## src/rtl/stepper_seq.sv

```systemverilog
// stepper_seq: relative-move stepper sequencer with full/half-step drive, abort and absolute position.
// Half-step moves are honoured only when STEPPER_HALFSTEP_EN is defined; otherwise every move is full-step.
module stepper_seq #(
   parameter int STEP_DIV = 100000,
   parameter int CNT_W    = 16,
   parameter int POS_W    = 24
) (
   input  logic             CLOCK_50,
   input  logic             reset,
   input  logic             cmd_valid,
   output logic             cmd_ready,
   input  logic             cmd_dir,
   input  logic [CNT_W-1:0] cmd_steps,
   input  logic             half_mode,
   input  logic             abort,
   output logic [3:0]       coil,
   output logic             busy,
   output logic             done,
   output logic [CNT_W-1:0] steps_left,
   output logic [POS_W-1:0] position,
   output logic             red,
   output logic             green,
   output logic             blue
);
   // state  | meaning
   // S_IDLE | waiting for a command; coils hold the last pattern
   // S_RUN  | stepping once every STEP_DIV cycles
   // S_FIN  | one-cycle done pulse after completion or abort
   typedef enum logic [1:0] {S_IDLE, S_RUN, S_FIN} state_t;

`ifdef STEPPER_HALFSTEP_EN
   localparam bit HALF_EN = 1'b1;
`else
   localparam bit HALF_EN = 1'b0;
`endif

   localparam int DIV_W = (STEP_DIV > 2) ? $clog2(STEP_DIV) : 1;
   localparam logic [DIV_W-1:0] DIV_LOAD = DIV_W'(STEP_DIV - 1);

   state_t           state, state_nxt;
   logic [2:0]       ph, ph_nxt, ph_step;
   logic [POS_W-1:0] pos_nxt;
   logic [CNT_W-1:0] left_nxt;
   logic [DIV_W-1:0] div, div_nxt;
   logic             dir_q, dir_nxt;
   logic             half_q, half_nxt;
   logic             red_nxt;

   function automatic logic [3:0] coil_of(input logic [2:0] p);
      logic [3:0] c;
      case (p)
         3'd0:    c = 4'b0001;
         3'd1:    c = 4'b0011;
         3'd2:    c = 4'b0010;
         3'd3:    c = 4'b0110;
         3'd4:    c = 4'b0100;
         3'd5:    c = 4'b1100;
         3'd6:    c = 4'b1000;
         default: c = 4'b1001;
      endcase
      return c;
   endfunction

   assign cmd_ready = (state == S_IDLE);

   always_comb begin
      // an even phase in full-step mode takes a single-unit step to realign onto the two-phase entries
      ph_step   = (half_q || !ph[0]) ? 3'd1 : 3'd2;
      state_nxt = state;
      ph_nxt    = ph;
      pos_nxt   = position;
      left_nxt  = steps_left;
      div_nxt   = div;
      dir_nxt   = dir_q;
      half_nxt  = half_q;
      red_nxt   = red;
      case (state)
         S_IDLE: begin
            if (cmd_valid) begin
               dir_nxt   = cmd_dir;
               half_nxt  = HALF_EN & half_mode;
               left_nxt  = cmd_steps;
               red_nxt   = 1'b0;
               div_nxt   = DIV_LOAD;
               state_nxt = (cmd_steps == '0) ? S_FIN : S_RUN;
            end
         end
         S_RUN: begin
            if (div == '0) begin
               ph_nxt   = dir_q ? ph + ph_step : ph - ph_step;
               pos_nxt  = dir_q ? position + POS_W'(ph_step) : position - POS_W'(ph_step);
               left_nxt = steps_left - CNT_W'(1);
               div_nxt  = DIV_LOAD;
               if (steps_left == CNT_W'(1)) begin
                  state_nxt = S_FIN;
               end else if (abort) begin
                  state_nxt = S_FIN;
                  red_nxt   = 1'b1;
               end
            end else if (abort) begin
               state_nxt = S_FIN;
               red_nxt   = 1'b1;
               div_nxt   = DIV_LOAD;
            end else begin
               div_nxt = div - DIV_W'(1);
            end
         end
         S_FIN: begin
            state_nxt = S_IDLE;
         end
         default: begin
            state_nxt = S_IDLE;
         end
      endcase
   end

   always_ff @(posedge CLOCK_50) begin
      if (reset) begin
         state      <= S_IDLE;
         ph         <= 3'd1;
         coil       <= 4'b0011;
         position   <= '0;
         steps_left <= '0;
         div        <= DIV_LOAD;
         dir_q      <= 1'b0;
         half_q     <= 1'b0;
         red        <= 1'b0;
         busy       <= 1'b0;
         done       <= 1'b0;
         green      <= 1'b1;
         blue       <= 1'b0;
      end else begin
         state      <= state_nxt;
         ph         <= ph_nxt;
         coil       <= coil_of(ph_nxt);
         position   <= pos_nxt;
         steps_left <= left_nxt;
         div        <= div_nxt;
         dir_q      <= dir_nxt;
         half_q     <= half_nxt;
         red        <= red_nxt;
         busy       <= (state_nxt == S_RUN);
         done       <= (state_nxt == S_FIN);
         green      <= (state_nxt == S_IDLE);
         blue       <= (state_nxt == S_RUN);
      end
   end

endmodule

```

## config.mk

```make
export PLATFORM = asap7
export DESIGN_NAME = stepper_seq
export DESIGN_NICKNAME = d
export VERILOG_FILES = /design/src/rtl/stepper_seq.sv
export SDC_FILE = /design/constraint.sdc
export NUM_CORES = 1
export LEC_CHECK = 0
export BUFFER_PORTS_ARGS = -buffer_cell BUFx2_ASAP7_75t_R
export CORE_ASPECT_RATIO = 0.6
export CORE_MARGIN = 1.5
export CORE_UTILIZATION = 30
export CORNER = BC
export CTS_CLUSTER_SIZE = 25
export DETAILED_ROUTE_END_ITERATION = 7
export GPL_TIMING_DRIVEN = 0
export PLACE_DENSITY_LB_ADDON = 0.12
export REMOVE_ABC_BUFFERS = 1
export SYNTH_ARGS = -nofsm -noshare
export SYNTH_HDL_FRONTEND = slang
export SYNTH_SLANG_ARGS = --single-unit
```

## constraint.sdc

```tcl
# times in ps, capacitances in fF
create_clock -name CLOCK_50 -period 278 [get_ports CLOCK_50]
set_input_delay 13.9 -clock CLOCK_50 [delete_from_list [all_inputs] [get_ports CLOCK_50]]
set_output_delay 13.9 -clock CLOCK_50 [all_outputs]
set_load 1 [all_outputs]
```

==> results of run 1 <==
path summary, 6_finish.rpt:
path / endpoint / slack [ps] / cells after the start
min reg2reg: div[16] / 44 / 2
max: position[21] / -7 / 10
min: steps_left[13] / 2 / 5
max reg2reg: position[21] / -7 / 10
metrics by stage:
stage / setup WS, ps / hold slack, ps
4_1_cts: -5.093 / 0.3674
2_1_floorplan: -248.1 / 8.634
3_3_place_gp: -340.7 / 33.67
3_5_place_dp: -192.1 / 33.97
6_report: -7.097 / 2.388
5_1_grt: -14.32 / 0.7356
kinds of logic (layout without fill, tap and decap cells):
family / after synthesis / count (layout) / synth area share
flip-flops: 69 / 69 / 0.2799
AND/OR/NAND/NOR: 221 / 223 / 0.3044
buffers and inverters: 119 / 189 / 0.09957
adder cells (fa/ha/maj): 1 / 1 / 0.002839
XOR/XNOR: 31 / 31 / 0.06956
AO/OA/AOI/OAI: 153 / 153 / 0.2438
final cells by class:
type / count / area (µm²) / area share
repair buffers: 102 / 8.019 / 0.09837
well taps: 86 / 2.508 / 0.03076
flip-flops and latches: 69 / 20.15 / 0.2472
repair inverters: 1 / 0.1166 / 0.001431
inverters: 70 / 3.266 / 0.04006
multi-input cells: 408 / 44.99 / 0.5520
clock buffers: 14 / 2.289 / 0.02808
clock inverters: 2 / 0.1750 / 0.002146
metal layers:
metal / vias to the layer above / global-route usage / routed length (µm)
M5: 0 / 0.01751 / 57
M4: 64 / 0.01725 / 107
M1: 2219 / - / -
M6: 0 / 0 / 0
M7: - / 0 / 0
M3: 267 / 0.1061 / 769
M2: 3181 / 0.1640 / 881
power by group through the flow:
stage,Clock [mW],Combinational (mW),Sequential [mW]
CTS,0.388,0.193,0.399
detailed placement,0,0.178,0.415
global placement,0,0.172,0.421
global route,0.400,0.202,0.400
floorplan,0,0.133,0.418
finish,0.382,0.193,0.399
state kept, by name, summed over array words and instances, names as in the netlist:
signal / count
steps_left: 16
done: 1
dir_q: 1
red: 1
position: 24
blue: 1
coil: 4
ph: 3
green: 1
div: 17
layout by cell type, fill, tap and decap left out, types with 5 or more instances in the layout:
cell type,instances
BUFx2,87
AO22x1,6
OR2x2,14
NAND2x1,27
AND5x1,10
DFFHQNx1,67
AOI211x1,5
AND3x1,38
OA21x2,27
NOR2x1,13
AND2x2,37
XNOR2x2,28
OR5x1,11
BUFx4,10
AO21x1,41
AO32x1,9
OAI21x1,13
BUFx3,11
NOR3x1,5
AOI21x1,29
OR4x1,9
AND4x1,30
INVx1,67
OA211x2,5
OR3x1,12
critical path: stages (launching register included):
cell and delay, ps:
DFFHQNx2 50, BUFx12f 17, BUFx3 25, BUFx10 25, AND5x1 34, AO31x2 23, AND4x1 22, AO21x1 17
XNOR2x2 27, OAI21x1 9, AND3x1 18
timing repair:
action,CTS,global route
setup buffers,9,3
pin swaps,7,9
resized for setup,17,0
hold buffers,16,1
hold endpoints to repair,13,1
gates cloned,3,1
setup endpoints to repair,44,12
==> impl_results.md, run 1 <==
* Slew @ Worst Pin at 221.1 ps
* Worst Setup Start Kind: flop
* Routed vias at 5,731
* Crit Path Class: flop to flop
* CTS H-tree depth at 3
* WP data arrival at 324 ps
* Overflow after GRT at 0
* Cell Rows at 43
* Hold Path Class: input port to flop
* Yosys reg bits at 69
* Sw Pwr at 0.2708 mW
* DRC at 0
* Clock latency at the later pin of the worst-skew pair at 49 ps
* Horiz. Die Dim at 22.99 µm
* Slew HR at 0.3091
* Ys async rst share at 0
* Slack of the critical path at -7.097 ps
* Share of the synthesized area in the top cell type at 0.2799
* Yosys warns at 1
* Sw Ratio at 0.2780
* DRT Pass-1 Iters at 3
* Setup Skew at 3.560 ps
* Starting Density at 0.3108
* Setup violators final at 4
* Cells after Synth at 594
* R2R Path Start: dir_q
* Mean Syn Cell Area at 0.1210 µm²
* Core footprint at 231.3 µm²
* Reg power frac at 0.410
* Post-Route Utilization at 0.3524
* Num CTS Buffers at 9
* Worst Path Max Fanout at 16
* Slew Viols, Final at 0
* Largest net degree at the start of global routing at 38
* Area grow syn2layout at 13.38%
* Worst path required time at 317 ps
* Nets at 684
* Maxcap violations at 0
* Clock Power Share at 0.392
* Largest area contributor in the netlist: DFFHQNx1
* Worst VDD drop at 3.940 mV
* Clock Pin Slew Worst Setup and Hold Paths at 20 ps
* First-pass GRT wire length at 2769 µm
* Hold path startpoint: cmd_steps[13]
* Most common cell in the netlist: DFFHQNx1
* CTS tree: done
* Final Hold Violating Endpoints at 0
* GPL Wtd Cong at 0.5358
* Post-route setup TNS at -13.85 ps
* Final Critical Period at 285.1 ps
* Clk buf depth at 2
* Critical Path Source: dir_q
* Die Y at 14.99 µm
* Synth cell count leaders: DFFHQNx1 (69), INVx1 (68), AO21x1 (41)
* I/O pins at 72
* ANT nets after route at 0
* Dpl cells at 703
* # diodes at 0
* Final WL at 1815 µm
* Final instance area at 81.52 µm²
* Sequential-to-total area share from yosys stat at 0.2799
* Total Power at 0.9739 mW
* Placed wire-length estimate at 1228 µm
* Wire per inst at 2.414 µm
* Ys flop type: DFFHQNx1
* Top post-synthesis cells by area: DFFHQNx1 (28%), XNOR2x2 (6.2%), AO21x1 (5.0%)
* Tot GR Track Use at 0.06235
* Pwr/cell area at 11,950 nW/µm²
* RSZ-0062 raised after global routing: true
* Max Clock Freq at 3508 MHz
* Status: finished, violations left
* Mapped Area at 71.89 µm²
* Root Buffer: BUFx4
* Filler instances at 1,170
* Worst setup EP type: flop
* Port bufs at 70
* Comb pwr share at 0.198
* Finished Layout Cells at 752
* Crit share post-route at 1.026
* Failing checks: setup timing
* Post-synth cell types at 45
* Area after DPL at 75.90 µm²
* CTS Sinks at 69
* Int Power at 0.7031 mW
* Leakage at 55.27 nW
* Die footprint at 344.6 µm²
* Iteration-0 DRC Markers at 119
* Vias per inst at 7.621
* Vias in the first global route at 5,194
* Layout cell share with drive strength beyond 1 at 0.3859
Power figures use the tool's default switching activity.
==> run 2, diff against run 1 <==
--- a/config.mk
+++ b/config.mk
@@ -10,6 +10,7 @@
 export CORE_MARGIN = 1.5
 export CORE_UTILIZATION = 30
 export CORNER = BC
+export CTS_BUF_LIST = BUFx16f_ASAP7_75t_R
 export CTS_CLUSTER_SIZE = 25
 export DETAILED_ROUTE_END_ITERATION = 7
 export GPL_TIMING_DRIVEN = 0
==> run 2 against run 1 <==
Against the previous run: the run still ends with setup timing unresolved; clock skew is 1.4 ps higher; global-route usage decreased by 0.053 points; setup slack lost 0.14 ps; power is 15% higher; fmax hardly changed; utilization is 0.082 points higher; critical endpoint unchanged.
==> impl_results.md, run 2 (synthesis results as in run 1) <==
* DRT Pass-1 Iters at 4 (+1)
* Core footprint at 231.3 µm² (unchanged)
* Clock Pin Slew Worst Setup and Hold Paths at 11 ps (-9 ps)
* DR WL M4 at 101 µm (-5.6%)
* Cell family with most CP delay: simple AND/OR/NAND/NOR gates
* Worst VDD drop at 5.238 mV (+33%)
* Most flop-heavy register: position
* Worst setup path endpoint: position[21]
* Dpl cells at 703 (unchanged)
* Critical R2R Capture: position[21]
* Most frequent cells in the layout: BUFx2 (74), INVx1 (67), DFFHQNx1 (67), AO21x1 (41), AND3x1 (38)
* Max Clock Freq at 3506 MHz (about the same)
* GPL Wtd Cong at 0.5358 (unchanged)
* Port bufs at 70 (unchanged)
* Hold Path Class: input port to flop
* DRC at 0 (unchanged)
* Worst Path Buf+Inv at 3 (unchanged)
* Setup violators final at 3 (-1)
* Pwr/cell area at 13,660 nW/µm² (+14%)
* Final Critical Period at 285.2 ps (+0.1386 ps)
* Num CTS Buffers at 9 (unchanged)
* I/O pins at 72 (unchanged)
* Finished Layout Cells at 739 (-1.7%)
* CTS Sinks at 69 (unchanged)
* M2 Wirelength at 865 µm (-1.8%)
* Vias in the first global route at 5,119 (-1.4%)
* Crit-path cells: BUFx12f, BUFx3, BUFx10, AND5x1, AO31x2, AND4x1, AO21x1, XNOR2x2, OAI21x1, AND3x1
* Crit share post-route at 1.026 (about the same)
* Slowest-stage cell, CP: DFFHQNx2
* Critical Path Source: dir_q
* Maxcap violations at 0 (unchanged)
* Largest net degree at the start of global routing at 38 (unchanged)
* WP data arrival at 312 ps (-12 ps)
* Worst reg2reg path depth at 10 (unchanged)
* Die Y at 14.99 µm (unchanged)
* Slack of the critical path at -7.236 ps (-0.1386 ps)
* Die footprint at 344.6 µm² (unchanged)
* Cell Rows at 43 (unchanged)
* Critical Path Max Stage Delay at 46 ps (-3 ps)
* Leakage at 56.12 nW (+1.5%)
* Tot GR Track Use at 0.06182 (-0.0005322)
* Hold_ws at 2.022 ps (-0.3653 ps)
* Status: finished, violations left
* Max reg flops at 24 (unchanged)
* Final WL at 1776 µm (-2.1%)
* Largest regs: position (24), div (17), steps_left (16)
* Routed vias at 5,639 (-1.6%)
* Crit Path Class: flop to flop
* Setup Skew at 4.943 ps (+1.383 ps)
* Slew HR at 0.3253 (+0.01621)
* # diodes at 0 (unchanged)
* Iteration-0 DRC Markers at 103 (-13%)
* Final Hold Violating Endpoints at 0 (unchanged)
* Root Buffer: BUFx16f
* Failing checks: setup timing
* Stages on worst setup path at 10 (unchanged)
* Worst setup EP type: flop
* Setup slack, reg-to-reg at -7 ps (about the same)
* Layout cell share with drive strength beyond 1 at 0.3737 (-0.01223)
* Placed wire-length estimate at 1228 µm (unchanged)
* ANT nets after route at 0 (unchanged)
* RSZ-0062 raised after global routing: true
* Area grow syn2layout at 13.65%
* Worst Path Max Fanout at 16 (unchanged)
* Slew @ Worst Pin at 215.9 ps (-5.187 ps)
* Worst Setup Start Kind: flop
* Filler instances at 1,168 (-0.17%)
* Clock latency at the later pin of the worst-skew pair at 40 ps (-9 ps)
* DR WL M3 at 753 µm (-2.1%)
* Slew Viols, Final at 0 (unchanged)
* R2R Path Start: dir_q
* CTS tree: done
* Starting Density at 0.3108 (unchanged)
* Vias per inst at 7.631 (+0.13%)
* Total Power at 1.116 mW (+15%)
* Worst path required time at 305 ps (-13 ps)
* Most common cell after layout, fill and taps aside: BUFx2
* CTS H-tree depth at 3 (unchanged)
* First-pass GRT wire length at 2746 µm (-0.83%)
* Wire per inst at 2.403 µm (-0.43%)
* Clk buf depth at 2 (unchanged)
* Nets at 671 (-1.9%)
* Overflow after GRT at 0 (unchanged)
* Horiz. Die Dim at 22.99 µm (unchanged)
==> run 2: layer usage <==
layer  up-vias  global-route usage  share of wire
M6           0                   0              0
M7           -                   0              0
M5           0             0.01705          0.031
M4          61             0.01815          0.057
M3         255              0.1045           0.42
M2        3132              0.1628           0.49
M1        2191                   -              -
==> run 2: layout make-up <==
type | count | area (µm²) | share of cell area
multi-input cells | 407 | 44.89 | 0.5494
inverters | 70 | 3.266 | 0.03997
repair buffers | 90 | 7.159 | 0.08762
repair inverters | 1 | 0.1166 | 0.001428
clock buffers | 10 | 3.208 | 0.03926
clock inverters | 6 | 0.4082 | 0.004996
flip-flops and latches | 69 | 20.15 | 0.2466
well taps | 86 | 2.508 | 0.03069
==> run 2: how the worst min path moves through the flow <==
stage,from,endpoint,slack (ps),cells past startpoint
after floorplan,reset,steps_left[12],9,1
after global placement,cmd_steps[12],steps_left[12],34,3
after detailed placement,cmd_steps[12],steps_left[12],34,3
after CTS,cmd_steps[9],steps_left[9],0.3,4
after global routing,cmd_steps[12],steps_left[12],0.9,4
final,cmd_steps[9],steps_left[9],2,4
==> run 2: report_power, final <==
| part | internal [mW] | total [mW] | switching, mW | leakage, nW |
|---|---|---|---|---|
| registers | 0.391 | 0.404 | 0.0130 | 10.8 |
| clock network | 0.334 | 0.524 | 0.190 | 3.52 |
| logic | 0.0878 | 0.188 | 0.100 | 41.8 |
| total | 0.813 | 1.12 | 0.303 | 56.1 |
==> run 2: timing repair <==
item	CTS	global route
pin swaps	7	10
gates resized for setup	17	0
hold endpoints to repair	4	0
hold buffers	4	0
cloned	2	1
setup endpoints to repair	44	21
setup buffers	9	4
==> run 2: worst reg2reg max path: cells and delay by family (launching register included) <==
kind	cells	stage delay, ps
flip-flops	1	46
AO/OA/AOI/OAI	3	49
buffers and inverters	3	73
AND/OR/NAND/NOR	3	78
XOR/XNOR	1	28
==> run 2: metrics by stage <==
stage / utilization / area, µm² / setup WS, ps / setup TNS (ps)
5_1_grt: 0.3532 / 81.71 / -12.23 / -43.10
2_1_floorplan: - / 67.83 / -248.1 / -4611
3_3_place_gp: 0.3261 / 75.44 / -340.7 / -7178
3_5_place_dp: 0.3281 / 75.90 / -192.1 / -2935
4_1_cts: 0.3513 / 81.27 / -4.875 / -9.179
6_report: 0.3532 / 81.71 / -7.236 / -13.15
==> run 3, diff against run 2 <==
==> constraint.sdc (replaced) <==
# times in ps, capacitances in fF
create_clock -name CLOCK_50 -period 340 [get_ports CLOCK_50]
set_input_delay 17 -clock CLOCK_50 [delete_from_list [all_inputs] [get_ports CLOCK_50]]
set_output_delay 17 -clock CLOCK_50 [all_outputs]
set_load 1 [all_outputs]
==> run 3 against run 2 <==
Against the previous run: the run now ends clean; fmax down 14%; setup slack better by 17 ps; first-iteration DRC count down 15%; cell count down 2.0%; clock-buffer cell count unchanged; clock skew down 0.56 ps; final area down 2.0%; critical path depth up 2; non-clock buffer count down 13; sequential power down 18%; largest cell class unchanged; highest routed layer unchanged.
==> impl_results.md, run 3 (synthesis results as in run 1) <==
* Cell family with most CP delay: simple AND/OR/NAND/NOR gates
* Num CTS Buffers at 9 (unchanged)
* Final Critical Period at 330.2 ps (+44.97 ps)
* Hold path startpoint: cmd_steps[13]
* Final Hold Violating Endpoints at 0 (unchanged)
* Max Clock Freq at 3028 MHz (-14%)
* Max reg flops at 24 (unchanged)
* WP data arrival at 358 ps (+46 ps)
* Setup slack, reg-to-reg at 10 ps (+17 ps)
* Cell Rows at 43 (unchanged)
* Most common cell after layout, fill and taps aside: BUFx2
* Setup Skew at 4.380 ps (-0.5627 ps)
* Layout cell share with drive strength beyond 1 at 0.3574 (-0.01629)
* ANT nets after route at 0 (unchanged)
* Slew @ Worst Pin at 218.7 ps (+2.829 ps)
* Status: finished clean
* GPL Wtd Cong at 0.5358 (unchanged)
* RSZ-0062 raised after global routing: false
* Iteration-0 DRC Markers at 88 (-15%)
* First-pass GRT wire length at 2688 µm (-2.1%)
* Crit share post-route at 0.9712 (-0.05483)
* Most flop-heavy register: position
* CTS Sinks at 69 (unchanged)
* Worst Path Buf+Inv at 3 (unchanged)
* M2 Wirelength at 831 µm (-3.9%)
* Placed wire-length estimate at 1228 µm (unchanged)
* Setup violators final at 0 (-3)
* Pwr/cell area at 11,320 nW/µm² (-17%)
* Crit Path Class: flop to flop
* Worst setup EP type: flop
* Leakage at 54.26 nW (-3.3%)
* CTS H-tree depth at 3 (unchanged)
* GRT M4 Usage at 0.01837 (+0.0002226)
* Clock Pin Slew Worst Setup and Hold Paths at 10 ps (about the same)
* Filler instances at 1,154 (-1.2%)
* Clock latency at the later pin of the worst-skew pair at 40 ps (about the same)
* Die Y at 14.99 µm (unchanged)
* Clk buf depth at 2 (unchanged)
* Slack of the critical path at 9.792 ps (+17.03 ps)
* Critical Path Max Stage Delay at 46 ps (about the same)
* DRC at 0 (unchanged)
* Overflow after GRT at 0 (unchanged)
* M3 Usage GRT at 0.1029 (-0.001646)
* Nets at 656 (-2.2%)
* Largest net degree at the start of global routing at 38 (unchanged)
* Slew HR at 0.3164 (-0.008839)
* Starting Density at 0.3108 (unchanged)
* Horiz. Die Dim at 22.99 µm (unchanged)
* Top Usage Layer GRT: M2
* R2R Path Start: dir_q
* Wire per inst at 2.363 µm (-1.7%)
* Post-Place Setup Slack at -130.1 ps (+62.00 ps)
* Die footprint at 344.6 µm² (unchanged)
* Worst VDD drop at 4.224 mV (-19%)
* Slowest-stage cell, CP: DFFHQNx2
* Most frequent cells in the layout: BUFx2 (72), DFFHQNx1 (68), INVx1 (67), AO21x1 (41), AND3x1 (38)
* Vias per inst at 7.616 (-0.19%)
* Area grow syn2layout at 11.42%
* Area after DPL at 75.90 µm² (unchanged)
* Final WL at 1711 µm (-3.7%)
* GR Util M2 at 0.1565 (-0.006328)
* Routed vias at 5,514 (-2.2%)
* Maxcap violations at 0 (unchanged)
* DRT Pass-1 Iters at 3 (-1)
* I/O pins at 72 (unchanged)
* Hold_ws at 5.040 ps (+3.017 ps)
* DR WL M3 at 733 µm (-2.7%)
* Crit-path cells: BUFx12f, INVx4, NAND2x2, FAx1, OR4x1, AO21x1, AOI221x1, BUFx6f, AND3x1, OA21x2, XNOR2x2, AND2x2
* Slew Viols, Final at 0 (unchanged)
* CTS tree: done
* DR WL M4 at 92 µm (-8.9%)
* Core footprint at 231.3 µm² (unchanged)
* Worst Path Max Fanout at 30 (+14)
* # diodes at 0 (unchanged)
* Root Buffer: BUFx16f
* Port bufs at 70 (unchanged)
* Tot GR Track Use at 0.06034 (-0.001478)
* Worst Setup Start Kind: flop
* Vias in the first global route at 5,044 (-1.5%)
* Largest regs: position (24), div (17), steps_left (16)
* Final instance area at 80.10 µm² (-2.0%)
* Critical Path Source: dir_q
* Hold Path Class: input port to flop
* Worst path required time at 367 ps (+63 ps)
run 3: cell count changes in the layout (fill, tap and decap cells not counted), sizes merged:
cell | before | now
BUF | 100 | 87
INV | 77 | 76
NAND2 | 29 | 28
run 3: final cells by class:
type                       count  area, µm²  share of cell area
multi-input combinational    406      44.67              0.5577
sequential                    69      20.14              0.2514
timing repair buffer          77      6.036             0.07535
clock buffer                  10      3.208             0.04004
inverter                      70      3.135             0.03913
tap                           86      2.508             0.03131
clock inverter                 6     0.4082            0.005096
run 3: stage by stage:
| step | cells | util | total power, mW | TNS (ps) |
|---|---|---|---|---|
| 2_1_floorplan | 545 | - | 0.4502 | -2758 |
| 3_3_place_gp | 701 | 0.3261 | 0.4849 | -5089 |
| 3_5_place_dp | 703 | 0.3281 | 0.4853 | -1136 |
| 4_1_cts | 723 | 0.3456 | 0.9126 | 0 |
| 5_1_grt | 724 | 0.3463 | 0.9311 | 0 |
| 6_report | 724 | 0.3463 | 0.9066 | 0 |
run 3: where the power goes:
part / internal [mW] / switching, mW
sequential: 0.320 / 0.0106
combinational: 0.0692 / 0.0783
clock: 0.273 / 0.155
run 3: worst paths after layout:
kind,end,depth (start not counted)
hold reg to reg,div[16],2
hold / removal,steps_left[13],4
setup reg to reg,position[18],12
setup / recovery,position[18],12
run 3: metal layers:
layer | share of wire | vias up
M1 | - | 2161
M6 | 0 | 0
M3 | 0.43 | 256
M4 | 0.054 | 58
M5 | 0.032 | 0
M2 | 0.49 | 3039
M7 | 0 | -
run 3: tightest hold or removal path: cells and delay by family:
kind,cells,cell delay [ps]
compound gates,2,20
buf+inv,1,12
simple gates,1,6
run 3: repair_timing:
action,in CTS,in global routing
endpoints found under the setup margin,17,4
setup buffers,2,1
pin swaps,2,1
hold buffers,2,0
endpoints found under the hold margin,2,0
resized for setup,4,1
